`config.mk`:
```
export PLATFORM = asap7
export DESIGN_NAME = io_stall_controller_flat
export DESIGN_NICKNAME = d
export VERILOG_FILES = /design/src/rtl/io_stall_controller_if.sv /design/src/rtl/io_stall_controller.sv /design/src/flat_wrapper.sv
export SDC_FILE = /design/constraint.sdc
export NUM_CORES = 1
export LEC_CHECK = 0
export ABC_AREA = 1
export BUFFER_PORTS_ARGS = -buffer_cell BUFx2_ASAP7_75t_R
export CORE_ASPECT_RATIO = 1.4
export CORE_MARGIN = 1
export CORE_UTILIZATION = 32
export CORNER = TC
export CTS_BUF_LIST = BUFx4_ASAP7_75t_R BUFx8_ASAP7_75t_R
export CTS_CLUSTER_DIAMETER = 50
export CTS_CLUSTER_SIZE = 16
export DETAILED_ROUTE_END_ITERATION = 10
export HOLD_SLACK_MARGIN = 15.0
export MAX_ROUTING_LAYER = M5
export PLACE_DENSITY = 0.51
export SYNTH_ARGS = -nofsm -noshare
export SYNTH_HDL_FRONTEND = slang
export SYNTH_SLANG_ARGS = --single-unit
```
`constraint.sdc`:
```
# times in ps, capacitances in fF
create_clock -name clk -period 740 [get_ports clk]
set_input_delay 74 -clock clk [delete_from_list [all_inputs] [get_ports clk]]
set_output_delay 74 -clock clk [all_outputs]
set_load 2 [all_outputs]
```
`src/rtl/io_stall_controller_if.sv`:
```
// CPU-side bus between the instruction path and the IO stall controller.
// Valid/ready: io_read with a matching addr is a request; advance=1 is ready, and the instruction retires in that cycle.
interface io_stall_controller_if;
  logic        io_read;
  logic        io_write;
  logic [31:0] addr;
  logic        advance;
  logic        sw_latch;
  logic        busy;

  modport master (
    output io_read,
    output io_write,
    output addr,
    input  advance,
    input  sw_latch,
    input  busy
  );

  modport slave (
    input  io_read,
    input  io_write,
    input  addr,
    output advance,
    output sw_latch,
    output busy
  );
endinterface

```
`src/rtl/io_stall_controller.sv`:
```
// Stalls the CPU on a switch read until a debounced button press is seen.
// It then pulses sw_latch and waits for the button release.
module io_stall_controller #(
  parameter int unsigned DEBOUNCE_CYCLES = 20000,
  parameter logic [31:0] SW_ADDR         = 32'hFFFF_FC70
) (
  input  logic                  clk,
  input  logic                  rst,
  io_stall_controller_if.slave  bus,
  input  logic                  enter,
  output logic [1:0]            state,
  output logic [7:0]            press_count
);

  typedef enum logic [1:0] {
    IDLE         = 2'd0,
    WAIT_PRESS   = 2'd1,
    CAPTURE      = 2'd2,
    WAIT_RELEASE = 2'd3
  } state_t;

  localparam int unsigned   CW       = $clog2(DEBOUNCE_CYCLES + 1);
  localparam logic [CW-1:0] CNT_LAST = CW'(DEBOUNCE_CYCLES - 1);

  logic          sync_q1;
  logic          sync_q2;
  logic          db;
  logic          db_q;
  logic [CW-1:0] db_cnt;
  logic          rise;
  logic          sw_rd;
  state_t        state_q;
  state_t        state_d;
  logic          advance_c;
  logic          latch_c;

  always_ff @(posedge clk or negedge rst) begin
    if (!rst) begin
      sync_q1 <= 1'b0;
      sync_q2 <= 1'b0;
    end else begin
      sync_q1 <= enter;
      sync_q2 <= sync_q1;
    end
  end

  // The level flips only after DEBOUNCE_CYCLES consecutive disagreeing samples.
  always_ff @(posedge clk or negedge rst) begin
    if (!rst) begin
      db     <= 1'b0;
      db_q   <= 1'b0;
      db_cnt <= '0;
    end else begin
      db_q <= db;
      if (sync_q2 == db) begin
        db_cnt <= '0;
      end else if (db_cnt == CNT_LAST) begin
        db     <= ~db;
        db_cnt <= '0;
      end else begin
        db_cnt <= db_cnt + 1'b1;
      end
    end
  end

  assign rise  = db & ~db_q;
  assign sw_rd = bus.io_read && (bus.addr == SW_ADDR);

  always_ff @(posedge clk or negedge rst) begin
    if (!rst) begin
      state_q     <= IDLE;
      press_count <= 8'd0;
    end else begin
      state_q <= state_d;
      if (state_q == CAPTURE) begin
        press_count <= press_count + 8'd1;
      end
    end
  end

  always_comb begin
    state_d   = state_q;
    advance_c = 1'b1;
    latch_c   = 1'b0;
    case (state_q)
      IDLE: begin
        advance_c = ~sw_rd;
        if (sw_rd) begin
          state_d = db ? WAIT_RELEASE : WAIT_PRESS;
        end
      end
      WAIT_PRESS: begin
        advance_c = 1'b0;
        if (!sw_rd) begin
          state_d = IDLE;
        end else if (rise) begin
          state_d = CAPTURE;
        end
      end
      CAPTURE: begin
        latch_c = 1'b1;
        state_d = WAIT_RELEASE;
      end
      WAIT_RELEASE: begin
        advance_c = ~sw_rd;
        if (!db) begin
          state_d = IDLE;
        end
      end
      default: state_d = IDLE;
    endcase
  end

  // Outputs are forced quiet while reset is held.
  assign bus.advance  = rst & advance_c;
  assign bus.busy     = rst & ~advance_c;
  assign bus.sw_latch = rst & latch_c;
  assign state        = state_q;

endmodule

```
`src/flat_wrapper.sv`:
```
// flat-port wrapper written by rule: the top's interface ports become plain ports
module io_stall_controller_flat 
#(
  parameter int unsigned DEBOUNCE_CYCLES = 20000,
  parameter logic [31:0] SW_ADDR         = 32'hFFFF_FC70
)
  (clk, rst, enter, state, press_count, bus_io_read, bus_io_write, bus_addr, bus_advance, bus_sw_latch, bus_busy);
  io_stall_controller_if bus_i ();
  input  logic clk;
  input  logic rst;
  input  logic enter;
  output logic [1:0] state;
  output logic [7:0] press_count;
  input wire logic [$bits(bus_i.io_read)-1:0] bus_io_read;
  input wire logic [$bits(bus_i.io_write)-1:0] bus_io_write;
  input wire logic [$bits(bus_i.addr)-1:0] bus_addr;
  output wire logic [$bits(bus_i.advance)-1:0] bus_advance;
  output wire logic [$bits(bus_i.sw_latch)-1:0] bus_sw_latch;
  output wire logic [$bits(bus_i.busy)-1:0] bus_busy;
  assign bus_i.io_read = bus_io_read;
  assign bus_i.io_write = bus_io_write;
  assign bus_i.addr = bus_addr;
  assign bus_advance = bus_i.advance;
  assign bus_sw_latch = bus_i.sw_latch;
  assign bus_busy = bus_i.busy;
  io_stall_controller #(.DEBOUNCE_CYCLES(DEBOUNCE_CYCLES), .SW_ADDR(SW_ADDR)) u_core (.clk(clk), .rst(rst), .bus(bus_i), .enter(enter), .state(state), .press_count(press_count));
endmodule
```
* Word-level counts from Yosys, hierarchy flattened
Cells that the tools add are included.
** Word-level totals
- Flip-flop bits (word level) :: 29
- Output and inout bits :: 13
- Word-level logic and storage cells :: 42
** Cells by class
- Add/sub/neg operators :: 2
- Equality and inequality tests :: 9
- Mux-type cells :: 10
- Bitwise operators :: 9
- Reduce and logical (&&, ||, !) cells :: 5
** Operator list (count)
- == test 32 bit (second input constant) :: 1
- 2-to-1 mux 15 bit :: 2
- adder 15 x 1 -> 15 bit (second input constant) :: 1
- == test 15 bit (second input constant) :: 1
- 2-to-1 mux 2 bit :: 5
- adder 8 x 1 -> 8 bit (second input constant) :: 1
- case mux 2 bit (4 select lines) :: 1
- NOT 1 bit :: 5
- AND 1 bit :: 4
- == test 2 bit (second input constant) :: 2
- != test 3 x 2 -> 1 bit (second input constant) :: 1
- AND reduction 3 bit :: 1
- == test 2 x 1 -> 1 bit (second input constant) :: 1
- logical NOT 2 bit :: 1
- != test 2 x 1 -> 1 bit (second input constant) :: 1
- != test 2 bit (second input constant) :: 1
- case mux 1 bit (2 select lines) :: 1
- AND reduction 2 bit :: 1
- OR reduction 2 bit :: 1
- == test 1 bit :: 1
- logical AND 1 bit :: 1
- 2-to-1 mux 1 bit :: 1

* Longest topological paths before layout
Gate-level depths: netlist of run 1.
- Word-level depth :: 6
- Mapped depth :: 9
- Mapped depth without buffers :: 9

* Least setup slack after synthesis of run 1
Ideal clock, no wire load.
- Path type :: input -> output
- Start :: in bus_addr[15]
- End :: out bus_advance
- Arrival :: 217.2 ps
- Setup slack :: 448.8 ps
- Stages :: 7
- Path buffers :: 0
- Cells stage by stage :: NAND2x1 > NOR2x1 > NAND2x1 > NOR2x1 > NAND3x1 > AO21x1 > AND2x2
** Between the ends
- Longest elaborated chain between the ends :: 5
** RTL lines
- from (decl) :: line flat_wrapper.sv:16 : input wire logic [$bits(bus_i.addr)-1:0] bus_addr;
- == test 32 bit :: line io_stall_controller.sv:67 : assign sw_rd = bus.io_read && (bus.addr == SW_ADDR);
- logical AND 1 bit :: line io_stall_controller.sv:67
- NOT 1 bit :: line io_stall_controller.sv:87, io_stall_controller.sv:105
- case mux 1 bit (2 select lines) :: line io_stall_controller.sv:85 : case (state_q)
- AND 1 bit :: line io_stall_controller.sv:115 : assign bus.advance = rst & advance_c;
- to (decl) :: line flat_wrapper.sv:17 : output wire logic [$bits(bus_i.advance)-1:0] bus_advance;
No other way between the ends.

* Final worst setup path of run 1
- Start :: reg u_core.state_q[1] (netlist: u_core.state[1])
- End :: out bus_advance
** Between the ends
- Longest elaborated chain between the ends :: 4
- Elaborated cells on any way between the ends :: 6
- Classes of those cells :: eq/ne (2); mux (1); bitwise (1); reduce/logical (2)
** RTL lines
- from (decl) :: line io_stall_controller.sv:32 : state_t state_q;
- from (signal assigned) :: line io_stall_controller.sv:74 : state_q <= state_d;
- == test 2 bit / logical NOT 2 bit (equally long branches) :: line io_stall_controller.sv:85
- OR reduction 2 bit (no line)
- case mux 1 bit (2 select lines) * :: line io_stall_controller.sv:85
- AND 1 bit * :: line io_stall_controller.sv:115
Mark *: on every way between the ends. The rest lies on a longest branch, timed or not.

==> results of run 1 <==
[final cells by class]
cell class	count	area share
multi-input combinational	146	0.420
clock buffer	7	0.0240
timing repair buffer	48	0.0978
inverter	38	0.0493
sequential	29	0.307
tap	80	0.0652
tie	29	0.0354
clock inverter	1	0.00163
[state kept, by name, indices dropped and copies added, names as in the netlist]
name                count
u_core.db               1
u_core.press_count      8
u_core.db_cnt          15
u_core.sync_q2          1
u_core.db_q             1
u_core.sync_q1          1
u_core.state            2
[stage by stage]
stage | hold slack [ps] | util
after global routing | 17.6 | 0.423
after floorplan | 46.6 | -
after global placement | 47.8 | 0.412
after detailed placement | 47.9 | 0.412
final | 20.9 | 0.423
after CTS | 18.6 | 0.423
[Yosys cell counts]
cell type    number  area share
DFFASRHQNx1      29        0.39
NOR2x1           29       0.091
TIEHIx1           1      0.0016
OAI21x1           7       0.029
AO21x1            9       0.028
NAND3x1           5       0.029
NOR3x1            3       0.017
AND3x2            1      0.0036
AND2x4            2       0.010
AND2x2           11       0.034
XOR2x2            9       0.052
AND3x1           13       0.041
BUFx3             1      0.0031
NAND2x2           3       0.016
INVx2             3      0.0063
NOR2x2            5       0.026
AND4x1            3       0.011
NAND2x1          38        0.12
INVx1            34       0.053
OR3x2             1      0.0036
INVx5             1      0.0036
BUFx2             1      0.0026
AOI21x1           5       0.021
OR3x1             2      0.0063
[worst max-delay path, stage by stage, from the launching register on]
cell and delay (ps):
DFFASRHQNx1 90, INVx1 32, NOR2x1 21, INVx1 26, AO21x1 29, AND2x2 22
BUFx2 21
[cells by family (layout without fill, tap and decap cells)]
logic type,count (synthesis),after routing,synth area share
compound gates,21,21,0.0782
xor+xnor,9,9,0.0516
buf+inv,40,94,0.0688
flops,29,29,0.393
other cells,1,29,0.00156
simple gates,116,116,0.407
[worst max path at each step]
stage	from	end	slack (ps)	depth (start not counted)
after floorplan	bus_addr[15]	bus_advance	449	7
after global routing	u_core.state[1]$_DFFE_PN0P_	bus_advance	358	6
after detailed placement	bus_addr[15]	bus_advance	402	9
after CTS	u_core.state[1]$_DFFE_PN0P_	bus_advance	367	6
final	u_core.state[1]$_DFFE_PN0P_	bus_advance	371	6
after global placement	bus_addr[15]	bus_advance	402	9
[power groups by stage]
stage               combinational, mW  sequential, mW  clock, mW
CTS                            0.0112          0.0273     0.0387
finish                         0.0110          0.0273     0.0374
floorplan                     0.00566          0.0280          0
detailed placement             0.0112          0.0281          0
global route                   0.0118          0.0273     0.0400
global placement               0.0111          0.0281          0
[layer usage]
layer  routed length [um]  vias up  global-route usage
M5                     20        0              0.0247
M1                      -      791                   -
M2                    176      952              0.0880
M7                      0        -                   -
M3                    231       58               0.104
M4                     22       22              0.0151
M6                      0        0                   -
==> qor.yml, run 1 <==
maxSlewHeadroom: 0.578
finalSetupViolCount: 0
dp_hpwl_um: 377
final_common_cell: "BUFx2"
total_power_mw: 0.0757
numCtsBuffers: 5
synth_seq_cells: 29
drv_cap: 0
max-vdd-ir-drop_v: 0.000714
reg2reg_to: "u_core.press_count[7]$_DFFE_PN0P_"
firstDrtPassIters: 2
regToRegStartpoint: "u_core.state[0]$_DFFE_PN0P_"
wire_per_inst_um: 1.20
htreeDepth: 2
worst_slack_ps: 371
min_path_cells: 1
p_sw_mw: 0.0228
skew_ps: 3.26
grt_max_degree: 33
comb_power_share: 0.146
power_density_nw_per_um2: 2120
slew_viol_final: 0
grt_pass1_vias: 1934
period_share: 0.499
diodes: 0
dieWidth_um: 9.90
startpoint_type: "register"
layout.nets: 334
layout_common_cells: "48 x BUFx2, 38 x NAND2x1, 34 x INVx1"
crit_type: "reg -> out"
vias: 1823
synthesis.area_um2: 28.0
dieArea_um2: 129
die_y_um: 13.1
path_clk_slew_ps: 18
cts_resized: 0
via_per_inst: 4.82
drive_gt1_frac: 0.309
setup-tns-final_ps: 0
synthToLayoutAreaGrowth_pct: 27.9
syn_avg_cell_area_um2: 0.130
fillers: 475
switching_share: 0.301
grt_pass1_wl_um: 780
ant_nets: 0
cts_max_path_buffers: 2
min_period_ps: 369
grt_remaining_overflow: 0
tightest_slew_ps: 135
cp.required_ps: 666
portBuffers: 48
rsz0062_at_grt: "no"
cts_root_buffer: "BUFx4"
cts.sinks: 29
start_util: 0.331
ios: 50
grt_usage: 0.0622
yosysWarnings: 1
status: "completed"
rows: 40
critPathMaxFanout: 7
tritoncts: "built"
arrival_ps: 295
hold_violations: 0
min_to: "u_core.sync_q1$_DFF_PN0_"
p_seq_frac: 0.361
cts_hold_buf: 0
internal_power_mw: 0.0529
cts_setup_buffers: 0
place_area_um2: 34.9
ys_types: 24
wirelength_um: 452
end_kind: "primary output"
hold_class: "in -> reg"
syn_inst: 216
pre_cts_ws_ps: 402
p_clk_frac: 0.494
final_cell_area_um2: 35.8
finalNonFillerCells: 378
dp_cells: 370
multi_input_area_um2: 15.0
drcViolationCount: 0
r2r_cells: 9
core_area_um2: 84.6
max_freq_mhz: 2710
worstHoldStart: "enter"
p_leak_nw: 24.8
initialDrtViolationCount: 27
seq_area_um2: 11.0
r2r_slack_ps: 461
clkLatencyLatePin_ps: 54
ys_seq_area_frac: 0.393
place_congestion: 0.521
No activity file was read; power rests on OpenSTA's default activity.
==> inputs of run 2 (changes only) <==
- PLACE_DENSITY: 0.51 -> 0.53
- clock period: 740 -> 330 ps (I/O delays scaled with it)
==> run 2 against run 1 <==
Effect of this change: die area unchanged; clock-buffer cell count unchanged; combinational power increased by 140%; register-to-register slack got worse by 410 ps; critical endpoint unchanged; highest routed layer unchanged.
==> qor.yml, run 2 (synthesized netlist as in run 1, its figures left out) <==
status: "completed"
switching_share: 0.302
firstDrtPassIters: 2
ios: 50
layout_common_cells: "54 x BUFx2, 38 x NAND2x1, 34 x INVx1"
cp_slowest_cell: "DFFASRHQNx1"
initialDrtViolationCount: 21
drcViolationCount: 0
final_common_cell: "BUFx2"
cts_root_buffer: "BUFx4"
p_leak_nw: 26.1
max_freq_mhz: 3270
clkLatencyLatePin_ps: 53
cp_slowest_stage_delay_ps: 76
wire_per_inst_um: 1.20
crit_type: "reg -> out"
whs_ps: 26.9
die_y_um: 13.1
layout.nets: 345
htreeDepth: 2
tightest_slew_ps: 85.0
hold_violations: 0
internal_power_mw: 0.120
critPathTopFamily: "flip-flops"
rows: 40
grt_usage: 0.0630
grt_max_degree: 29
crit_path_frequent_cell: "INVx1"
grt_remaining_overflow: 0
cts.sinks: 29
hold_class: "in -> async"
rsz0062_at_grt: "no"
tritoncts: "built"
via_per_inst: 4.89
start_util: 0.331
path_cells: "INVx1, NOR2x1, INVx1, AO21x1, AND2x2, BUFx2"
max-vdd-ir-drop_v: 0.00211
skew_ps: 2.34
core_area_um2: 84.6
finalSetupViolCount: 0
dieArea_um2: 129
drive_gt1_frac: 0.333
portBuffers: 48
dp_hpwl_um: 391
p_clk_frac: 0.489
cp.required_ps: 297
largest_reg_flops: 15
drv_cap: 0
path_clk_slew_ps: 19
cp_num_buf_inv: 3
synthToLayoutAreaGrowth_pct: 31.1
place_congestion: 0.537
power_density_nw_per_um2: 4680
comb_power_share: 0.154
largest_register: "u_core.db_cnt"
diodes: 0
wirelength_um: 466
arrival_ps: 272
maxSlewHeadroom: 0.734
total_power_mw: 0.171
grt_pass1_wl_um: 805
numCtsBuffers: 5
setup-tns-final_ps: 0
period_share: 0.925
cts_max_path_buffers: 2
end_kind: "primary output"
grt_pass1_vias: 2005
p_sw_mw: 0.0517
slew_viol_final: 0
ant_nets: 0
vias: 1901
dp_cells: 371
startpoint_type: "register"
critPathMaxFanout: 5
p_seq_frac: 0.357
finalNonFillerCells: 389
dieWidth_um: 9.90
min_period_ps: 305
[run 2: cell types whose count changed in the layout (fill, tap and decap cells not counted)]
| cell | previous run | this run |
|---|---|---|
| BUFx2 | 48 | 54 |
| BUFx3 | 0 | 5 |
[run 2: final timing paths]
| check | startpoint | to | slack, ps | cells after the start |
|---|---|---|---|---|
| worst max register to register | u_core.state[0]$_DFFE_PN0P_ | u_core.press_count[7]$_DFFE_PN0P_ | 54 | 9 |
| worst min register to register | u_core.sync_q1$_DFF_PN0_ | u_core.sync_q2$_DFF_PN0_ | 47 | 1 |
| worst min-delay path | rst | u_core.state[0]$_DFFE_PN0P_ | 27 | 4 |
| worst max-delay path | u_core.state[1]$_DFFE_PN0P_ | bus_advance | 25 | 6 |
| min in group clk | enter | u_core.sync_q1$_DFF_PN0_ | 31 | 4 |
| max in group asynchronous | rst | u_core.db_cnt[8]$_DFF_PN0_ | 258 | 4 |
[run 2: what timing repair did]
action                                  4_1_cts  5_1_grt
endpoints found under the setup margin        0        1
setup buffers                                 0        4
resized for setup                             0        0
endpoints found under the hold margin         2        0
hold buffers                                  6        0
[run 2: final cells by class]
type,instances,area [um^2]
clock buffer,7,0.860
tap,80,2.33
sequential,29,11.0
fill,500,47.9
tie,29,1.27
multi-input combinational,146,15.0
timing repair buffer,59,4.37
clock inverter,1,0.0583
inverter,38,1.76
[run 2: tightest hold or removal path, stage by stage]
cell   delay (ps)
BUFx2          13
BUFx2          16
BUFx2          23
BUFx2          23
[run 2: power by group through the flow]
stage / clock [mW] / sequential, mW / combinational (mW)
finish: 0.0839 / 0.0612 / 0.0264
global route: 0.0903 / 0.0612 / 0.0281
CTS: 0.0865 / 0.0612 / 0.0267
detailed placement: 0 / 0.0629 / 0.0254
global placement: 0 / 0.0629 / 0.0253
floorplan: 0 / 0.0628 / 0.0127
[run 2: stage by stage]
| stage | utilization | setup WS [ps] | cell area [um^2] |
|---|---|---|---|
| detailed placement | 0.413 | 51.2 | 35.0 |
| global route | 0.434 | 14.7 | 36.7 |
| floorplan | - | 64.2 | 29.2 |
| global placement | 0.413 | 54.0 | 35.0 |
| CTS | 0.429 | 1.77 | 36.3 |
| finish | 0.434 | 24.6 | 36.7 |
[run 2: routing by layer]
layer | GRT usage | up-vias | wire [um]
M7 | - | - | 0
M2 | 0.0929 | 996 | 177
M1 | - | 813 | -
M6 | - | 0 | 0
M4 | 0.0132 | 20 | 20
M3 | 0.108 | 72 | 251
M5 | 0.0197 | 0 | 17
